<file path="src/rtl/riscv_instr_aligner_if.sv">
// Fetch-word and instruction handshake bundle for the instruction aligner.
// slave is the aligner side; master is the prefetch/decode environment.
interface riscv_instr_aligner_if;
  logic        fetch_valid_i;
  logic        fetch_ready_o;
  logic [31:0] fetch_rdata_i;
  logic        fetch_failed_i;
  logic        instr_valid_o;
  logic        instr_ready_i;
  logic [31:0] instr_rdata_o;
  logic [31:0] instr_pc_o;
  logic        instr_is_compressed_o;
  logic        instr_fault_o;

  modport slave (
    input  fetch_valid_i,
    input  fetch_rdata_i,
    input  fetch_failed_i,
    input  instr_ready_i,
    output fetch_ready_o,
    output instr_valid_o,
    output instr_rdata_o,
    output instr_pc_o,
    output instr_is_compressed_o,
    output instr_fault_o
  );

  modport master (
    output fetch_valid_i,
    output fetch_rdata_i,
    output fetch_failed_i,
    output instr_ready_i,
    input  fetch_ready_o,
    input  instr_valid_o,
    input  instr_rdata_o,
    input  instr_pc_o,
    input  instr_is_compressed_o,
    input  instr_fault_o
  );
endinterface

</file>
<file path="src/rtl/riscv_instr_aligner.sv">
// Instruction aligner: splits RVC pairs and stitches straddling 32-bit
// instructions from 32-bit fetch words, one instruction per handshake.
module riscv_instr_aligner #(
  parameter bit ENABLE_RVC = 1'b1
) (
  input  logic        clk,
  input  logic        rst_n,
  input  logic        flush_i,
  input  logic [31:0] branch_addr_i,
  riscv_instr_aligner_if.slave bus
);

  typedef enum logic [1:0] {
    ALIGNED = 2'd0,
    HALF    = 2'd1,
    SKIP    = 2'd2
  } state_e;

  state_e      state_q;
  state_e      state_n;
  logic [31:0] pc_q;
  logic [15:0] hold_q;

  logic        valid;
  logic        fready;
  logic [31:0] rdata;
  logic        comp;
  logic        fault;
  logic [2:0]  pc_inc;
  logic        hold_ld;

  logic [31:0] word;
  logic        fv;
  logic        fail;
  logic        rdy;
  logic        hold_c;
  logic        word_c;
  logic        unused_bit0;

  assign word        = bus.fetch_rdata_i;
  assign fv          = bus.fetch_valid_i;
  assign fail        = bus.fetch_failed_i;
  assign rdy         = bus.instr_ready_i;
  assign hold_c      = hold_q[1:0] != 2'b11;
  assign word_c      = word[1:0] != 2'b11;
  assign unused_bit0 = branch_addr_i[0];

  always_comb begin
    valid   = 1'b0;
    fready  = 1'b0;
    rdata   = 32'h0;
    comp    = 1'b0;
    fault   = 1'b0;
    pc_inc  = 3'd0;
    hold_ld = 1'b0;
    state_n = state_q;
    if (!flush_i) begin
      unique case (state_q)
        ALIGNED: begin
          if (fail) begin
            fault = 1'b1;
          end else if (fv) begin
            valid  = 1'b1;
            fready = rdy;
            if (ENABLE_RVC && word_c) begin
              rdata = {16'h0, word[15:0]};
              comp  = 1'b1;
              if (rdy) begin
                pc_inc  = 3'd2;
                hold_ld = 1'b1;
                state_n = HALF;
              end
            end else begin
              rdata = word;
              if (rdy) pc_inc = 3'd4;
            end
          end
        end
        HALF: begin
          // a complete compressed half drains even past a fetch fault
          if (hold_c) begin
            valid = 1'b1;
            rdata = {16'h0, hold_q};
            comp  = 1'b1;
            if (rdy) begin
              pc_inc  = 3'd2;
              state_n = ALIGNED;
            end
          end else if (fail) begin
            fault = 1'b1;
          end else if (fv) begin
            valid  = 1'b1;
            rdata  = {word[15:0], hold_q};
            fready = rdy;
            if (rdy) begin
              pc_inc  = 3'd4;
              hold_ld = 1'b1;
            end
          end
        end
        SKIP: begin
          if (fail) begin
            fault = 1'b1;
          end else if (fv) begin
            fready  = 1'b1;
            hold_ld = 1'b1;
            state_n = HALF;
          end
        end
        default: begin
          state_n = ALIGNED;
        end
      endcase
      if (fault) valid = 1'b1;
    end
  end

  always_ff @(posedge clk or negedge rst_n) begin
    if (!rst_n) begin
      state_q <= ALIGNED;
      pc_q    <= 32'h0;
      hold_q  <= 16'h0;
    end else if (flush_i) begin
      pc_q    <= {branch_addr_i[31:2],
                  ENABLE_RVC & branch_addr_i[1], 1'b0};
      hold_q  <= 16'h0;
      state_q <= (ENABLE_RVC && branch_addr_i[1]) ? SKIP : ALIGNED;
    end else begin
      pc_q    <= pc_q + {29'd0, pc_inc};
      state_q <= state_n;
      if (hold_ld) hold_q <= word[31:16];
    end
  end

  assign bus.fetch_ready_o         = fready;
  assign bus.instr_valid_o         = valid;
  assign bus.instr_rdata_o         = rdata;
  assign bus.instr_pc_o            = pc_q;
  assign bus.instr_is_compressed_o = comp;
  assign bus.instr_fault_o         = fault;

endmodule

</file>
<file path="src/flat_wrapper.sv">
// flat-port wrapper written by rule: the top's interface ports become plain ports
module riscv_instr_aligner_flat 
#(
  parameter bit ENABLE_RVC = 1'b1
)
  (clk, rst_n, flush_i, branch_addr_i, bus_fetch_valid_i, bus_fetch_rdata_i, bus_fetch_failed_i, bus_instr_ready_i, bus_fetch_ready_o, bus_instr_valid_o, bus_instr_rdata_o, bus_instr_pc_o, bus_instr_is_compressed_o, bus_instr_fault_o);
  riscv_instr_aligner_if bus_i ();
  input  logic clk;
  input  logic rst_n;
  input  logic flush_i;
  input  logic [31:0] branch_addr_i;
  input wire logic [$bits(bus_i.fetch_valid_i)-1:0] bus_fetch_valid_i;
  input wire logic [$bits(bus_i.fetch_rdata_i)-1:0] bus_fetch_rdata_i;
  input wire logic [$bits(bus_i.fetch_failed_i)-1:0] bus_fetch_failed_i;
  input wire logic [$bits(bus_i.instr_ready_i)-1:0] bus_instr_ready_i;
  output wire logic [$bits(bus_i.fetch_ready_o)-1:0] bus_fetch_ready_o;
  output wire logic [$bits(bus_i.instr_valid_o)-1:0] bus_instr_valid_o;
  output wire logic [$bits(bus_i.instr_rdata_o)-1:0] bus_instr_rdata_o;
  output wire logic [$bits(bus_i.instr_pc_o)-1:0] bus_instr_pc_o;
  output wire logic [$bits(bus_i.instr_is_compressed_o)-1:0] bus_instr_is_compressed_o;
  output wire logic [$bits(bus_i.instr_fault_o)-1:0] bus_instr_fault_o;
  assign bus_i.fetch_valid_i = bus_fetch_valid_i;
  assign bus_i.fetch_rdata_i = bus_fetch_rdata_i;
  assign bus_i.fetch_failed_i = bus_fetch_failed_i;
  assign bus_i.instr_ready_i = bus_instr_ready_i;
  assign bus_fetch_ready_o = bus_i.fetch_ready_o;
  assign bus_instr_valid_o = bus_i.instr_valid_o;
  assign bus_instr_rdata_o = bus_i.instr_rdata_o;
  assign bus_instr_pc_o = bus_i.instr_pc_o;
  assign bus_instr_is_compressed_o = bus_i.instr_is_compressed_o;
  assign bus_instr_fault_o = bus_i.instr_fault_o;
  riscv_instr_aligner #(.ENABLE_RVC(ENABLE_RVC)) u_core (.clk(clk), .rst_n(rst_n), .flush_i(flush_i), .branch_addr_i(branch_addr_i), .bus(bus_i));
endmodule
</file>
<file path="config.mk">
export PLATFORM = ihp-sg13g2
export DESIGN_NAME = riscv_instr_aligner_flat
export DESIGN_NICKNAME = d
export VERILOG_FILES = /design/src/rtl/riscv_instr_aligner_if.sv /design/src/rtl/riscv_instr_aligner.sv /design/src/flat_wrapper.sv
export SDC_FILE = /design/constraint.sdc
export NUM_CORES = 1
export LEC_CHECK = 0
export BUFFER_PORTS_ARGS = -buffer_cell sg13g2_buf_2
export CAP_MARGIN = 5
export CELL_PAD_IN_SITES_DETAIL_PLACEMENT = 1
export CELL_PAD_IN_SITES_GLOBAL_PLACEMENT = 1
export CORE_MARGIN = 20
export CORE_UTILIZATION = 39
export DETAILED_ROUTE_END_ITERATION = 8
export PLACE_DENSITY = 0.88
export RECOVER_POWER = 100
export SLEW_MARGIN = 20
export SYNTH_ARGS = -nofsm -noshare
export SYNTH_HDL_FRONTEND = slang
export SYNTH_SLANG_ARGS = --single-unit
</file>
<file path="constraint.sdc">
create_clock -name clk -period 1.7 [get_ports clk]
set_clock_uncertainty 0.05 [all_clocks]
set_input_delay 0.17 -clock clk [delete_from_list [all_inputs] [get_ports clk]]
set_output_delay 0.17 -clock clk [all_outputs]
set_load 0.05 [all_outputs]
</file>
<file path="ihp-sg13g2_excerpts/config.mk">
# Excerpt of ihp-sg13g2/config.mk
# The design's config.mk overrides what is set with ?=.
export DONT_USE_CELLS += \
sg13g2_lgcp_1 \
sg13g2_sighold \
sg13g2_slgcp_1 \
sg13g2_dfrbp_2
export MIN_ROUTING_LAYER    ?= Metal2
export MAX_ROUTING_LAYER    ?= Metal5
</file>
<file path="ihp-sg13g2_excerpts/tech.lef">
# Excerpt of ihp-sg13g2/lef/sg13g2_tech.lef
LAYER Metal2
  TYPE ROUTING ;
  DIRECTION VERTICAL ;
  PITCH 0.48 ;
  WIDTH 0.20 ;
END Metal2
LAYER Metal3
  TYPE ROUTING ;
  DIRECTION HORIZONTAL ;
  PITCH 0.42 ;
  WIDTH 0.20 ;
END Metal3
LAYER Metal4
  TYPE ROUTING ;
  DIRECTION VERTICAL ;
  PITCH 0.48 ;
  WIDTH 0.20 ;
END Metal4
LAYER Metal5
  TYPE ROUTING ;
  DIRECTION HORIZONTAL ;
  PITCH 0.42 ;
  WIDTH 0.20 ;
END Metal5
# Excerpt of ihp-sg13g2/lef/sg13g2_stdcell.lef
SITE CoreSite
  CLASS CORE ;
  SIZE 0.48 BY 3.78 ;
END CoreSite
</file>
<file path="ihp-sg13g2_excerpts/setRC.tcl">
# Excerpt of ihp-sg13g2/setRC.tcl
# Resistance in kohm and capacitance in pF, per um of wire. Final timing uses extracted values instead.
set_layer_rc -layer Metal2 -resistance 2.53519E-03 -capacitance 1.69121E-04
set_layer_rc -layer Metal3 -resistance 1.54329E-03 -capacitance 1.82832E-04
set_layer_rc -layer Metal4 -resistance 6.31424E-04 -capacitance 1.66454E-04
set_layer_rc -layer Metal5 -resistance 6.84051E-04 -capacitance 8.57431E-05
set_wire_rc -signal -resistance 2.07259E-03 -capacitance 1.73072E-04
set_wire_rc -clock -resistance 2.48603E-03 -capacitance 1.44812E-04
</file>
<file path="ihp-sg13g2_excerpts/cells.lib">
/* Excerpt of the cell library that the flow read, with its values unchanged. Cells: for some kinds
   of gate, the type with the most total area after synthesis of run 1. Some cells of the worst
   setup path after layout of run 1 are included. Delay tables are given for some arcs of that path,
   cut to the rows and columns near its slews and loads. Where several tables fit an arc's edges,
   the slowest sets its delay; tables that set no delay on this path are left out. Everything else
   is left out. */
/* ihp-sg13g2/lib/sg13g2_stdcell_typ_1p20V_25C.lib */
library (sg13g2_stdcell_typ_1p20V_25C) {
  delay_model : table_lookup;
  capacitive_load_unit (1,pf);
  leakage_power_unit : "1pW";
  time_unit : "1ns";
  voltage_unit : "1V";
  input_threshold_pct_fall : 50;
  input_threshold_pct_rise : 50;
  nom_temperature : 25;
  nom_voltage : 1.2;
  output_threshold_pct_fall : 50;
  output_threshold_pct_rise : 50;
  slew_lower_threshold_pct_fall : 20;
  slew_lower_threshold_pct_rise : 20;
  slew_upper_threshold_pct_fall : 80;
  slew_upper_threshold_pct_rise : 80;
  operating_conditions (sg13g2_stdcell_typ_1p20V_25C) {
    process : 1;
    temperature : 25;
    voltage : 1.2;
  }
  lu_table_template (TIMING_DELAY_7x7ds1) {
    variable_1 : input_net_transition;
    variable_2 : total_output_net_capacitance;
  }
  cell (sg13g2_a22oi_1) {
    area : 10.8486;
    cell_leakage_power : 138.865;
    pin (Y) {
      direction : "output";
      function : "!((A1*A2)+(B1*B2))";
      timing () {
        related_pin : "A2";
        timing_sense : negative_unate;
        timing_type : combinational;
        when : "(A1 * B1)";
        cell_fall (TIMING_DELAY_7x7ds1) {
          index_1 ("0.0186, 0.0966");
          index_2 ("0.001, 0.0234");
          values ( \
            "0.0483823, 0.143352", \
            "0.0785711, 0.180684" \
          );
        }
      }
    }
    pin (A1) {
      direction : "input";
      capacitance : 0.00310361;
    }
    pin (A2) {
      direction : "input";
      capacitance : 0.00309569;
    }
    pin (B1) {
      direction : "input";
      capacitance : 0.00303787;
    }
    pin (B2) {
      direction : "input";
      capacitance : 0.00301539;
    }
  }
  cell (sg13g2_and2_2) {
    area : 10.8864;
    pin (X) {
      direction : "output";
      function : "(A*B)";
      timing () {
        related_pin : "B";
        timing_sense : positive_unate;
        timing_type : combinational;
        cell_rise (TIMING_DELAY_7x7ds1) {
          index_1 ("0.0186, 0.0966, 0.174, 0.3294");
          index_2 ("0.001, 0.0468, 0.078");
          values ( \
            "0.0863817, 0.164218, 0.208246", \
            "0.119986, 0.198528, 0.24261", \
            "0.144608, 0.224905, 0.269037", \
            "0.181627, 0.265615, 0.309697" \
          );
        }
      }
    }
    pin (A) {
      direction : "input";
      capacitance : 0.00253864;
    }
    pin (B) {
      direction : "input";
      capacitance : 0.00255322;
    }
  }
  cell (sg13g2_buf_2) {
    area : 9.072;
    pin (X) {
      direction : "output";
      function : "A";
      timing () {
        related_pin : "A";
        timing_sense : positive_unate;
        timing_type : combinational;
        cell_rise (TIMING_DELAY_7x7ds1) {
          index_1 ("0.0186, 0.0966, 0.174");
          index_2 ("0.001, 0.0468, 0.078");
          values ( \
            "0.0560683, 0.126202, 0.169967", \
            "0.0935084, 0.164723, 0.20844", \
            "0.117733, 0.190429, 0.234213" \
          );
        }
      }
    }
    pin (A) {
      direction : "input";
      capacitance : 0.00261926;
    }
  }
  cell (sg13g2_dfrbpq_1) {
    area : 48.9888;
    cell_leakage_power : 510.516;
    pin (Q) {
      direction : "output";
      function : "IQ";
    }
    pin (CLK) {
      direction : "input";
      capacitance : 0.00276968;
    }
    pin (D) {
      direction : "input";
      capacitance : 0.00141962;
    }
    pin (RESET_B) {
      direction : "input";
      capacitance : 0.00508666;
    }
    ff (IQ,IQN) {
      clear : "RESET_B'";
      clocked_on : "CLK";
      next_state : "D";
    }
  }
  cell (sg13g2_mux2_1) {
    area : 18.144;
    cell_leakage_power : 246.339;
    pin (X) {
      direction : "output";
      function : "(!S*A0)+(S*A1)";
    }
    pin (A0) {
      direction : "input";
      capacitance : 0.00278055;
    }
    pin (A1) {
      direction : "input";
      capacitance : 0.00288461;
    }
    pin (S) {
      direction : "input";
      capacitance : 0.00505031;
    }
  }
  cell (sg13g2_nor3_2) {
    area : 16.3296;
    pin (Y) {
      direction : "output";
      function : "!(A+B+C)";
      timing () {
        related_pin : "A";
        timing_sense : negative_unate;
        timing_type : combinational;
        cell_rise (TIMING_DELAY_7x7ds1) {
          index_1 ("0.0186, 0.0966");
          index_2 ("0.001, 0.0468");
          values ( \
            "0.0698204, 0.274513", \
            "0.0948904, 0.301871" \
          );
        }
      }
    }
    pin (A) {
      direction : "input";
      capacitance : 0.00575969;
    }
    pin (B) {
      direction : "input";
      capacitance : 0.0057518;
    }
    pin (C) {
      direction : "input";
      capacitance : 0.00557185;
    }
  }
  cell (sg13g2_xnor2_1) {
    area : 14.5152;
    cell_leakage_power : 194.767;
    pin (Y) {
      direction : "output";
      function : "!(A^B)";
    }
    pin (A) {
      direction : "input";
      capacitance : 0.00562179;
    }
    pin (B) {
      direction : "input";
      capacitance : 0.00508831;
    }
  }
}
</file>
# Use of the excerpt's cells after synthesis of run 1

Cells by type:

| library cell                  | count | area of all instances (um2) |
|---|---|---|
| dfrbpq_1                      | 49    | 2400.5 |
| mux2_1                        | 23    | 417.3 |
| xnor2_1                       | 26    | 377.4 |
| a22oi_1                       | 32    | 347.2 |
| nor3_2                        | 2     | 32.7 |
| buf_2                         | 3     | 27.2 |
| types not in the excerpt (25) | 239   | 2179.1 |
| total                         | 374   | 5781.3 |

# Slew, load and delay along the final worst setup path of run 1

With extracted wires. A load is pins plus wire; the timer also models wire resistance, so a delay can differ from the table's value at that load.

Path kind: register to output
Launch clock arrival: 0.2384 ns

Arcs:

| library cell | arc      | edge in and out | input wire delay (ns) | input transition (ns) | fanout | output load (pF) | cell delay (ns) |
|---|---|---|---|---|---|---|---|
| dfrbpq_2     | CLK to Q | rise to fall    | 0.0000                | 0.0493                | 8      | 0.0351           | 0.2276 |
| buf_1        | A to X   | fall to fall    | 0.0006                | 0.0664                | 3      | 0.0144           | 0.1063 |
| nor3_2       | A to Y   | fall to rise    | 0.0001                | 0.0537                | 2      | 0.0107           | 0.1247 |
| and2_2       | B to X   | rise to rise    | 0.0001                | 0.1298                | 8      | 0.0380           | 0.1942 |
| buf_2        | A to X   | rise to rise    | 0.0008                | 0.0935                | 8      | 0.0385           | 0.1498 |
| a22oi_1      | A2 to Y  | rise to fall    | 0.0009                | 0.0882                | 1      | 0.0038           | 0.0878 |
| nor2_1       | B to Y   | fall to rise    | 0.0000                | 0.0544                | 1      | 0.0060           | 0.0767 |
| buf_2        | A to X   | rise to rise    | 0.0001                | 0.0736                | 1      | 0.0537           | 0.1625 |

Data arrival time: 1.3711 ns
Required time: 1.4800 ns
Setup slack: 0.1089 ns

==> results of run 1 <==
layout by cell type (no fill, tap or decap), types with 2 or more instances in the layout:
cell type,count
a21oi_1,5
a22oi_1,32
and2_1,3
buf_1,87
buf_2,104
buf_4,10
dfrbpq_1,47
dfrbpq_2,2
inv_1,20
mux2_1,23
nand2_1,38
nand3_1,5
nand3b_1,4
nand4_1,4
nor2_1,41
nor2b_1,18
nor3_1,10
nor3_2,2
nor4_1,10
nor4_2,8
o21ai_1,32
or2_1,4
xnor2_1,26
xor2_1,5
sequential cells by signal, summed over array words and instances, names as in the netlist:
| name | cells |
|---|---|
| u_core.state_q | 2 |
| u_core.bus.instr_pc_o | 31 |
| u_core.hold_q | 16 |
where the power goes:
part	switching, W	internal (W)	total (W)
Clock	0.000269	0.000208	0.000477
Sequential	0.0000676	0.00167	0.00173
Combinational	0.000327	0.000191	0.000518
Total	0.000663	0.00207	0.00273
area by class of cell:
type	count	area share, %
clock buffer	9	1.79
clock inverter	7	0.523
inverter	13	0.971
multi-input combinational	280	41.5
sequential	49	33.0
tie	1	0.0996
timing repair buffer	193	22.1
critical path, stage by stage, from the launching register on:
cell	delay, ps
dfrbpq_2	230
buf_1	110
nor3_2	120
and2_2	190
buf_2	150
a22oi_1	90
nor2_1	80
buf_2	160
synthesized netlist by cell type (7+ instances only):
| cell type | n |
|---|---|
| buf_4 | 7 |
| nor4_1 | 9 |
| nor3_1 | 10 |
| nor2b_1 | 18 |
| nor2_1 | 41 |
| a22oi_1 | 32 |
| nor4_2 | 9 |
| dfrbpq_1 | 49 |
| buf_1 | 21 |
| xnor2_1 | 26 |
| mux2_1 | 23 |
| o21ai_1 | 32 |
| inv_1 | 13 |
| nand2_1 | 39 |
what timing repair did:
action,CTS,global route
gates resized for setup,5,6
setup endpoints to repair,16,23
pin swaps,0,2
setup buffers,0,1
routing by layer:
metal | vias to the layer above | global-route usage, % | part of all wire [%]
Metal1 | 1684 | - | -
Metal2 | 1567 | 20.0 | 50
Metal4 | 0 | 0.105 | 2.1
Metal3 | 70 | 13.3 | 48
Metal5 | - | 0 | 0
kinds of logic after synthesis:
family / Yosys count / synth area share, %
compound gates: 71 / 12.3
xor+xnor: 31 / 7.78
buf+inv: 44 / 6.09
flops: 49 / 41.5
mux: 23 / 7.22
other cells: 1 / 0.126
simple gates: 155 / 25.0
metrics by stage:
step           total power, W  hold slack [ps]  util, %  setup TNS, ps  cells
6_report              0.00273             40.9     51.2              0    552
5_1_grt               0.00285             10.0     51.2          -14.4    552
4_1_cts               0.00277             28.9     51.6              0    551
3_5_place_dp          0.00229              263     50.4          -34.5    535
3_3_place_gp          0.00227              261     50.4              0    535
2_1_floorplan         0.00207              217        -              0    374
worst min path at each step:
stage,slack [ps],to,from,cells past startpoint
2_1_floorplan,220,u_core.bus.instr_pc_o[10],rst_n,0
3_3_place_gp,260,u_core.hold_q[15],u_core.hold_q[15],1
3_5_place_dp,260,u_core.hold_q[4],u_core.hold_q[4],1
4_1_cts,30,u_core.bus.instr_pc_o[28],branch_addr_i[28],3
5_1_grt,10,u_core.bus.instr_pc_o[21],branch_addr_i[21],3
6_report,40,u_core.bus.instr_pc_o[21],branch_addr_i[21],3
==> reports/results.ini, run 1 <==
[setup_path]
cp_data_required_time_ps=1480
endpoint=bus_instr_rdata_o[22]
crit_type=reg2out
crit-reg2reg-capture=u_core.bus.instr_pc_o[8]
crit_path_end_kind=primary output
startpoint_type=register
reg2reg_from=u_core.hold_q[1]
cp_data_arrival_time_ps=1370
path_max_fanout=8
timing.reg2reg.setup_slack_ps=150
r2r_cells=9
critPathLaunch=u_core.state_q[1]

[route]
vias=3321
wire_per_inst_microns=28.4
wirelength_microns=15700
first_pass_iters=4
post_drt_via_cell_ratio=6.02
initialDrtViolationCount=166
drtAntennaViolNets=0
drc=0
metal3_length_microns=7520
drt-metal2-wl_microns=7820
wl_metal4_microns=328

[die]
die_h_microns=162
taps=0
die_x_microns=162
io_pins=138
die_area_sq_um=26200
core_sq_um=14200
start_util_pct=40.6
rows=31

[clock_network]
clk_path_buf_depth=2
cts-buffers-inserted=9
cts_tree=built
worstSkewPairLatency_ps=240
clockRootBuffer=buf_4
ctsHoldBuffers=0
clk_pin_slew_ps=50
cts_max_level=3
cts_sinks=49

[sta]
setup_viol=0
slew_viol_final=0
fin_crit_ps=1590
finalCritPeriodShare_pct=93.6
layout_setup_ws_ps=109
fmax_mhz=628
max_slew_margin_pct=80.3
drv_fanout=0
tightestPinTransition_ps=494
hold_viol_final=0

[grt]
grt_start_max_net_pins=9
antenna_found_initial=0
grt_use_total_pct=8.15
overflow=0
grt_pass1_wl_microns=23900
grt_pass1_vias=3414

[final_layout]
fin_area_sq_um=7290
drive_gt1_share_pct=23.7
nets=617
final-seq-area_sq_um=2400
diodes=0
fillers=1050
multi_input_area_sq_um=3020
area_growth_pct=26.0

[placed_design]
place_ws_ps=-28.8
place_area_sq_um=7170
gp_congestion=0.600
numPortBuffers=135
hpwlAfterDp_microns=13100

[synthesis]
ys_seq_area_share_pct=41.5
netlist_area_sq_um=5780
synth_top_area_share_pct=41.5
avgSynthCellArea_sq_um=15.5
yosysWarningCount=1
synth_area_leader_cell=dfrbpq_1
ys_top_cells_by_area=dfrbpq_1 (42%), mux2_1 (7.2%), xnor2_1 (6.5%)
synth_cell_types=31
yosys_most_used_dff=dfrbpq_1
syn_nets=444
synth_cells=374
synth_seq_cells=49

[pwr]
ir_drop_mv=7.38
power_density_nw_per_um2=375
p_leak_nw=409

[run_status]
status=finished, final reports clean

[run]
max_cap_viol_count=0

[worst_hold_path]
hold_class=in2reg

(Power assumes the default switching activity.)
==> run 2: changes to the inputs <==
--- a/config.mk
+++ b/config.mk
@@ -9,6 +9,7 @@
 export CAP_MARGIN = 5
 export CELL_PAD_IN_SITES_DETAIL_PLACEMENT = 1
 export CELL_PAD_IN_SITES_GLOBAL_PLACEMENT = 1
+export CORE_ASPECT_RATIO = 1.75
 export CORE_MARGIN = 20
 export CORE_UTILIZATION = 39
 export DETAILED_ROUTE_END_ITERATION = 8
==> run 2 against run 1 <==
Highest routed layer unchanged. Via count fell by 1.6%. Non-clock buffer count down 2. Global-route usage rose by 0.079 points. Critical path depth did not move. Hold slack better by 63 ps. Routed wire length decreased by 1.5%.
==> reports/results.ini, run 2 (synthesis results as in run 1) <==
[final_layout]
area_growth_pct=28.1
diodes=0
mostFrequentLayoutCells=buf_2 (108), buf_1 (79), dfrbpq_1 (49)
largest_reg_flops=31
final-seq-area_sq_um=2400
fin_cells=550
fin_area_sq_um=7400
nets=615
multi_input_area_sq_um=3030
layout_commonest_cell=buf_2
drive_gt1_share_pct=24.4
fillers=1050

[sta]
fin_crit_ps=1610
finalCritPeriodShare_pct=95.0
fmax_mhz=619
setup_viol=0
slew_viol_final=0
tightestPinTransition_ps=281
whs_ps=104
max_slew_margin_pct=88.8
drv_fanout=0
hold_viol_final=0

[clock_network]
clk_pin_slew_ps=30
cts_max_level=3
clk_path_buf_depth=2
cts_tree=built
worstSkewPairLatency_ps=180
cts_sinks=49
clockRootBuffer=buf_8
ctsHoldBuffers=0
cts-buffers-inserted=9

[setup_path]
crit_path_end_kind=primary output
cp_slowest_stage_delay_ps=250
cp_data_required_time_ps=1480
crit_type=reg2out
crit_chain=nand2b_1 -> nor3_2 -> buf_2 -> buf_1 -> a22oi_1 -> nor2_1 -> buf_2
reg2reg_from=u_core.state_q[0]
crit_slowest_cell=dfrbpq_1
critPathLaunch=u_core.state_q[0]
cp_data_arrival_time_ps=1390
crit_path_frequent_cell=buf_2
startpoint_type=register
path_max_fanout=6

[die]
core_sq_um=14200
die_h_microns=201
die_area_sq_um=26600
taps=0
start_util_pct=40.7
rows=41
die_x_microns=132
io_pins=138

[run]
max_cap_viol_count=0

[worst_hold_path]
min-delay-start=branch_addr_i[9]
hold_class=in2reg

[pwr]
ir_drop_mv=4.35
p_leak_nw=406
power_density_nw_per_um2=399
p_total_w=0.00296

[placed_design]
gp_congestion=0.611
hpwlAfterDp_microns=13300
dp_cells=532
numPortBuffers=135
place_area_sq_um=7190

[route]
initialDrtViolationCount=166
drtAntennaViolNets=0
wirelength_microns=15400
vias=3268
drc=0
post_drt_via_cell_ratio=5.94
first_pass_iters=4
wire_per_inst_microns=28.0

[run_status]
status=finished, final reports clean

[grt]
grt_use_total_pct=8.23
grt_start_max_net_pins=9
grt_pass1_vias=3319
grt_pass1_wl_microns=23600
antenna_found_initial=0
overflow=0

-- run 2: cell count changes in the layout (fill, tap and decap cells not counted), moves of 2 or more --
cell | previous run | this run
dfrbpq_2 | 2 | 0
buf_4 | 10 | 0
dfrbpq_1 | 47 | 49
buf_2 | 104 | 108
buf_1 | 87 | 79
buf_8 | 1 | 13
-- run 2: cell type report --
cell class | instances | area share [%]
clock inverters | 7 | 0.515
repair buffers | 191 | 22.2
tie cells | 1 | 0.0980
flip-flops and latches | 49 | 32.4
inverters | 13 | 0.956
clock buffers | 9 | 2.87
multi-input cells | 280 | 40.9
-- run 2: worst paths after layout --
kind	depth (start not counted)	slack (ps)	to
min reg2reg	1	270	u_core.hold_q[11]
max in group asynchronous	3	780	u_core.bus.instr_pc_o[25]
min in group asynchronous	1	250	u_core.bus.instr_pc_o[5]
min	3	100	u_core.bus.instr_pc_o[9]
max reg2reg	7	140	u_core.hold_q[12]
max	7	90	bus_instr_rdata_o[20]
-- run 2: metal layers --
| layer | global-route usage [%] | up-vias | routed length [microns] |
|---|---|---|---|
| Metal1 | - | 1685 | - |
| Metal2 | 22.0 | 1512 | 8480 |
| Metal3 | 12.2 | 71 | 6570 |
| Metal4 | 0.0724 | 0 | 379 |
| Metal5 | 0 | - | 0 |
-- run 2: repair_timing --
item	4_1_cts	5_1_grt
setup buffers	0	2
endpoints found under the setup margin	0	13
resized for setup	0	2
-- run 2: critical path: cells and delay by family, from the launching register on --
family,cells,cell delay [ps]
buf+inv,3,420
simple gates,3,470
compound gates,1,80
flops,1,250
-- run 2: per-stage QoR --
stage               setup WS (ps)  utilization, %  setup TNS, ps
floorplan                     153               -              0
global placement              133            50.6              0
detailed placement           67.8            50.6              0
CTS                          60.3            52.4              0
global route                -18.1            52.1          -35.7
finish                       85.5            52.1              0
-- run 2: power by group --
part	total, W	switching, W	internal, W
logic	0.000520	0.000327	0.000193
registers	0.00174	0.0000639	0.00167
clock network	0.000702	0.000300	0.000402
==> run 3: changes to the inputs <==
--- a/config.mk
+++ b/config.mk
@@ -5,13 +5,14 @@
 export SDC_FILE = /design/constraint.sdc
 export NUM_CORES = 1
 export LEC_CHECK = 0
+export ABC_AREA = 1
 export BUFFER_PORTS_ARGS = -buffer_cell sg13g2_buf_2
 export CAP_MARGIN = 5
 export CELL_PAD_IN_SITES_DETAIL_PLACEMENT = 1
 export CELL_PAD_IN_SITES_GLOBAL_PLACEMENT = 1
 export CORE_ASPECT_RATIO = 1.75
 export CORE_MARGIN = 20
-export CORE_UTILIZATION = 39
+export CORE_UTILIZATION = 37
 export DETAILED_ROUTE_END_ITERATION = 8
 export PLACE_DENSITY = 0.88
 export RECOVER_POWER = 100
==> run 3 against run 2 <==
The run now ends with negative setup slack unresolved. Count of clock-buffer cells in the layout did not move. Routed wire length rose by 24%. Global-route usage rose by 2.0 points. Critical path depth rose by 15. Core utilization rose by 6.2 points. Flip-flop and latch count did not move. First-iteration DRC count rose by 35%. Via count rose by 19%. Design area rose by 12%.
==> reports/results.ini, run 3 <==
[run_status]
status=finished, violations left
violations=negative setup slack

[die]
rows=41
die_area_sq_um=26600
io_pins=138
start_util_pct=38.8
die_h_microns=201
core_sq_um=14200
taps=0
die_x_microns=132

[sta]
grt_setup_unrepaired=true
fin_crit_ps=2380
fmax_mhz=421
hold_viol_final=0
tightestPinTransition_ps=331
setup_viol=25
drv_fanout=0
slew_viol_final=0
layout_setup_ws_ps=-678
finalCritPeriodShare_pct=140
max_slew_margin_pct=86.8

[clock_network]
worstSkewPairLatency_ps=180
cts_sinks=49
cts-buffers-inserted=9
ctsHoldBuffers=0
clk_path_buf_depth=2
cts_max_level=3
clk_pin_slew_ps=30
cts_tree=built
clockRootBuffer=buf_8

[synthesis]
synth_seq_cells=49
synth_cells=432
yosys_most_used_dff=dfrbpq_1
synth_top_area_share_pct=43.6
yosysMostFrequentCell=inv_1
ys_seq_area_share_pct=43.6
synth_common_cells=inv_1 (85), nand3_1 (64), o21ai_1 (60)
yosysWarningCount=1
ys_top_cells_by_area=dfrbpq_1 (44%), nand3_1 (11%), o21ai_1 (9.9%)
syn_nets=502
synth_cell_types=23
avgSynthCellArea_sq_um=12.7
synth_area_leader_cell=dfrbpq_1
netlist_area_sq_um=5510

[final_layout]
layout_commonest_cell=buf_1
mostFrequentLayoutCells=buf_1 (109), buf_2 (108), inv_1 (84)
area_growth_pct=50.5
fin_util_pct=58.3
drive_gt1_share_pct=31.6
nets=755
fin_cells=690
largest_reg_flops=31
fillers=1099
diodes=0

[route]
metal3_length_microns=7110
wl_metal4_microns=926
wire_per_inst_microns=27.7
post_drt_via_cell_ratio=5.63
initialDrtViolationCount=224
first_pass_iters=4
vias=3888
drc=0
drtAntennaViolNets=0
drt-metal2-wl_microns=11000
wirelength_microns=19100
topRoutingLayerUsed=Metal5

[placed_design]
dp_cells=637
gp_congestion=0.572
numPortBuffers=135
hpwlAfterDp_microns=14400

[setup_path]
crit_path_end_kind=register
crit_chain=inv_4 -> nor2_2 -> nand2_2 -> nand2_2 -> nand2_2 -> xnor2_1 -> nand2_2 -> nand2_2 -> nand4_1 -> buf_1 -> nor3_2 -> nand4_1 -> buf_2 -> nor3_2 -> nand4_1 -> nor3_2 -> buf_2 -> buf_8 -> nand2_2 -> nand2b_1 -> nand3_1 -> o21ai_1
crit_family=simple AND/OR/NAND/NOR gates
crit_slowest_cell=dfrbpq_2
crit-reg2reg-capture=u_core.bus.instr_pc_o[26]
cp_data_required_time_ps=1700
cp_data_arrival_time_ps=2370
crit_type=reg2reg
path_buf_inv=5
cp_slowest_stage_delay_ps=220
path_max_fanout=4
r2r_cells=22
timing.reg2reg.setup_slack_ps=-680
reg2reg_from=u_core.state_q[0]
startpoint_type=register
crit_path_frequent_cell=nand2_2

[grt]
grt_use_total_pct=10.3
grt_pass1_vias=4077
overflow=0
grt_pass1_wl_microns=29600
antenna_found_initial=0
grt_start_max_net_pins=9

[pwr]
ir_drop_mv=4.22
p_leak_nw=339
power_density_nw_per_um2=380

[run]
max_cap_viol_count=0

[worst_hold_path]
hold_class=in2reg
min-delay-start=branch_addr_i[17]
min_path_cells=3
worst_hold_path.endpoint=u_core.bus.instr_pc_o[17]

run 3: cell types whose count changed in the layout (fill, tap and decap cells not counted), sizes merged, moves of 5 or more:
cell    change
inv        +75
buf        +74
nand3      +59
o21ai      +28
mux2       -23
xnor2      -20
nor4       -17
a22oi      -16
nor2b      -15
nand2       +7
a21oi       +6
nand2b      +5
xor2        -5
run 3: per-stage QoR:
stage          setup slack (ps)  TNS [ps]  hold slack, ps  power, W  instance area, sq um
5_1_grt                    -898    -14630            89.2   0.00327                  8290
3_5_place_dp               -589    -10140             243   0.00237                  7300
2_1_floorplan              -614     -6260             217   0.00209                  5540
3_3_place_gp               -470     -7500             242   0.00234                  7300
4_1_cts                    -524    -22240            95.7   0.00316                  8480
6_report                   -678     -9890             108   0.00315                  8290
run 3: cell families after synthesis:
kind of cell	synth area share [%]
AND/OR/NAND/NOR	27.0
flip-flops	43.6
AO/OA/AOI/OAI	15.5
XOR/XNOR	1.58
other	0.132
buffers and inverters	12.1
run 3: per-layer routing:
layer | vias up | global-route usage, %
Metal3 | 126 | 12.7
Metal2 | 1806 | 30.1
Metal5 | - | 0
Metal1 | 1952 | -
Metal4 | 4 | 0.920
run 3: worst max path at each step:
stage / from / endpoint / depth (start not counted)
2_1_floorplan: u_core.state_q[0] / u_core.bus.instr_pc_o[31] / 19
3_3_place_gp: bus_fetch_rdata_i[0] / u_core.bus.instr_pc_o[31] / 20
3_5_place_dp: u_core.state_q[1] / u_core.bus.instr_pc_o[31] / 18
4_1_cts: u_core.state_q[0] / u_core.bus.instr_pc_o[26] / 20
5_1_grt: u_core.state_q[1] / u_core.bus.instr_pc_o[31] / 21
6_report: u_core.state_q[0] / u_core.bus.instr_pc_o[26] / 22
run 3: timing repair:
item	4_1_cts	5_1_grt
endpoints found under the hold margin	0	0
pin swaps	15	16
setup buffers	82	17
setup endpoints to repair	29	79
gates resized for setup	84	25
run 3: report_power, final:
group / internal (W) / switching, W
combinational: 0.000251 / 0.000450
sequential: 0.00167 / 0.0000542
clock: 0.000402 / 0.000318
run 3: cell type report:
cell class | instances | area (sq um) | area share [%]
Multi-Input combinational cell | 271 | 2570 | 31.0
Timing Repair Buffer | 265 | 2550 | 30.8
Sequential cell | 49 | 2400 | 29.0
Inverter | 88 | 506 | 6.11
Clock buffer | 9 | 212 | 2.56
Clock inverter | 7 | 38.1 | 0.460
Tie cell | 1 | 7.26 | 0.0876
run 3: tightest hold or removal path, delay by kind of cell:
family          cells  cell delay, ps
buf+inv             2              90
compound gates      1              40
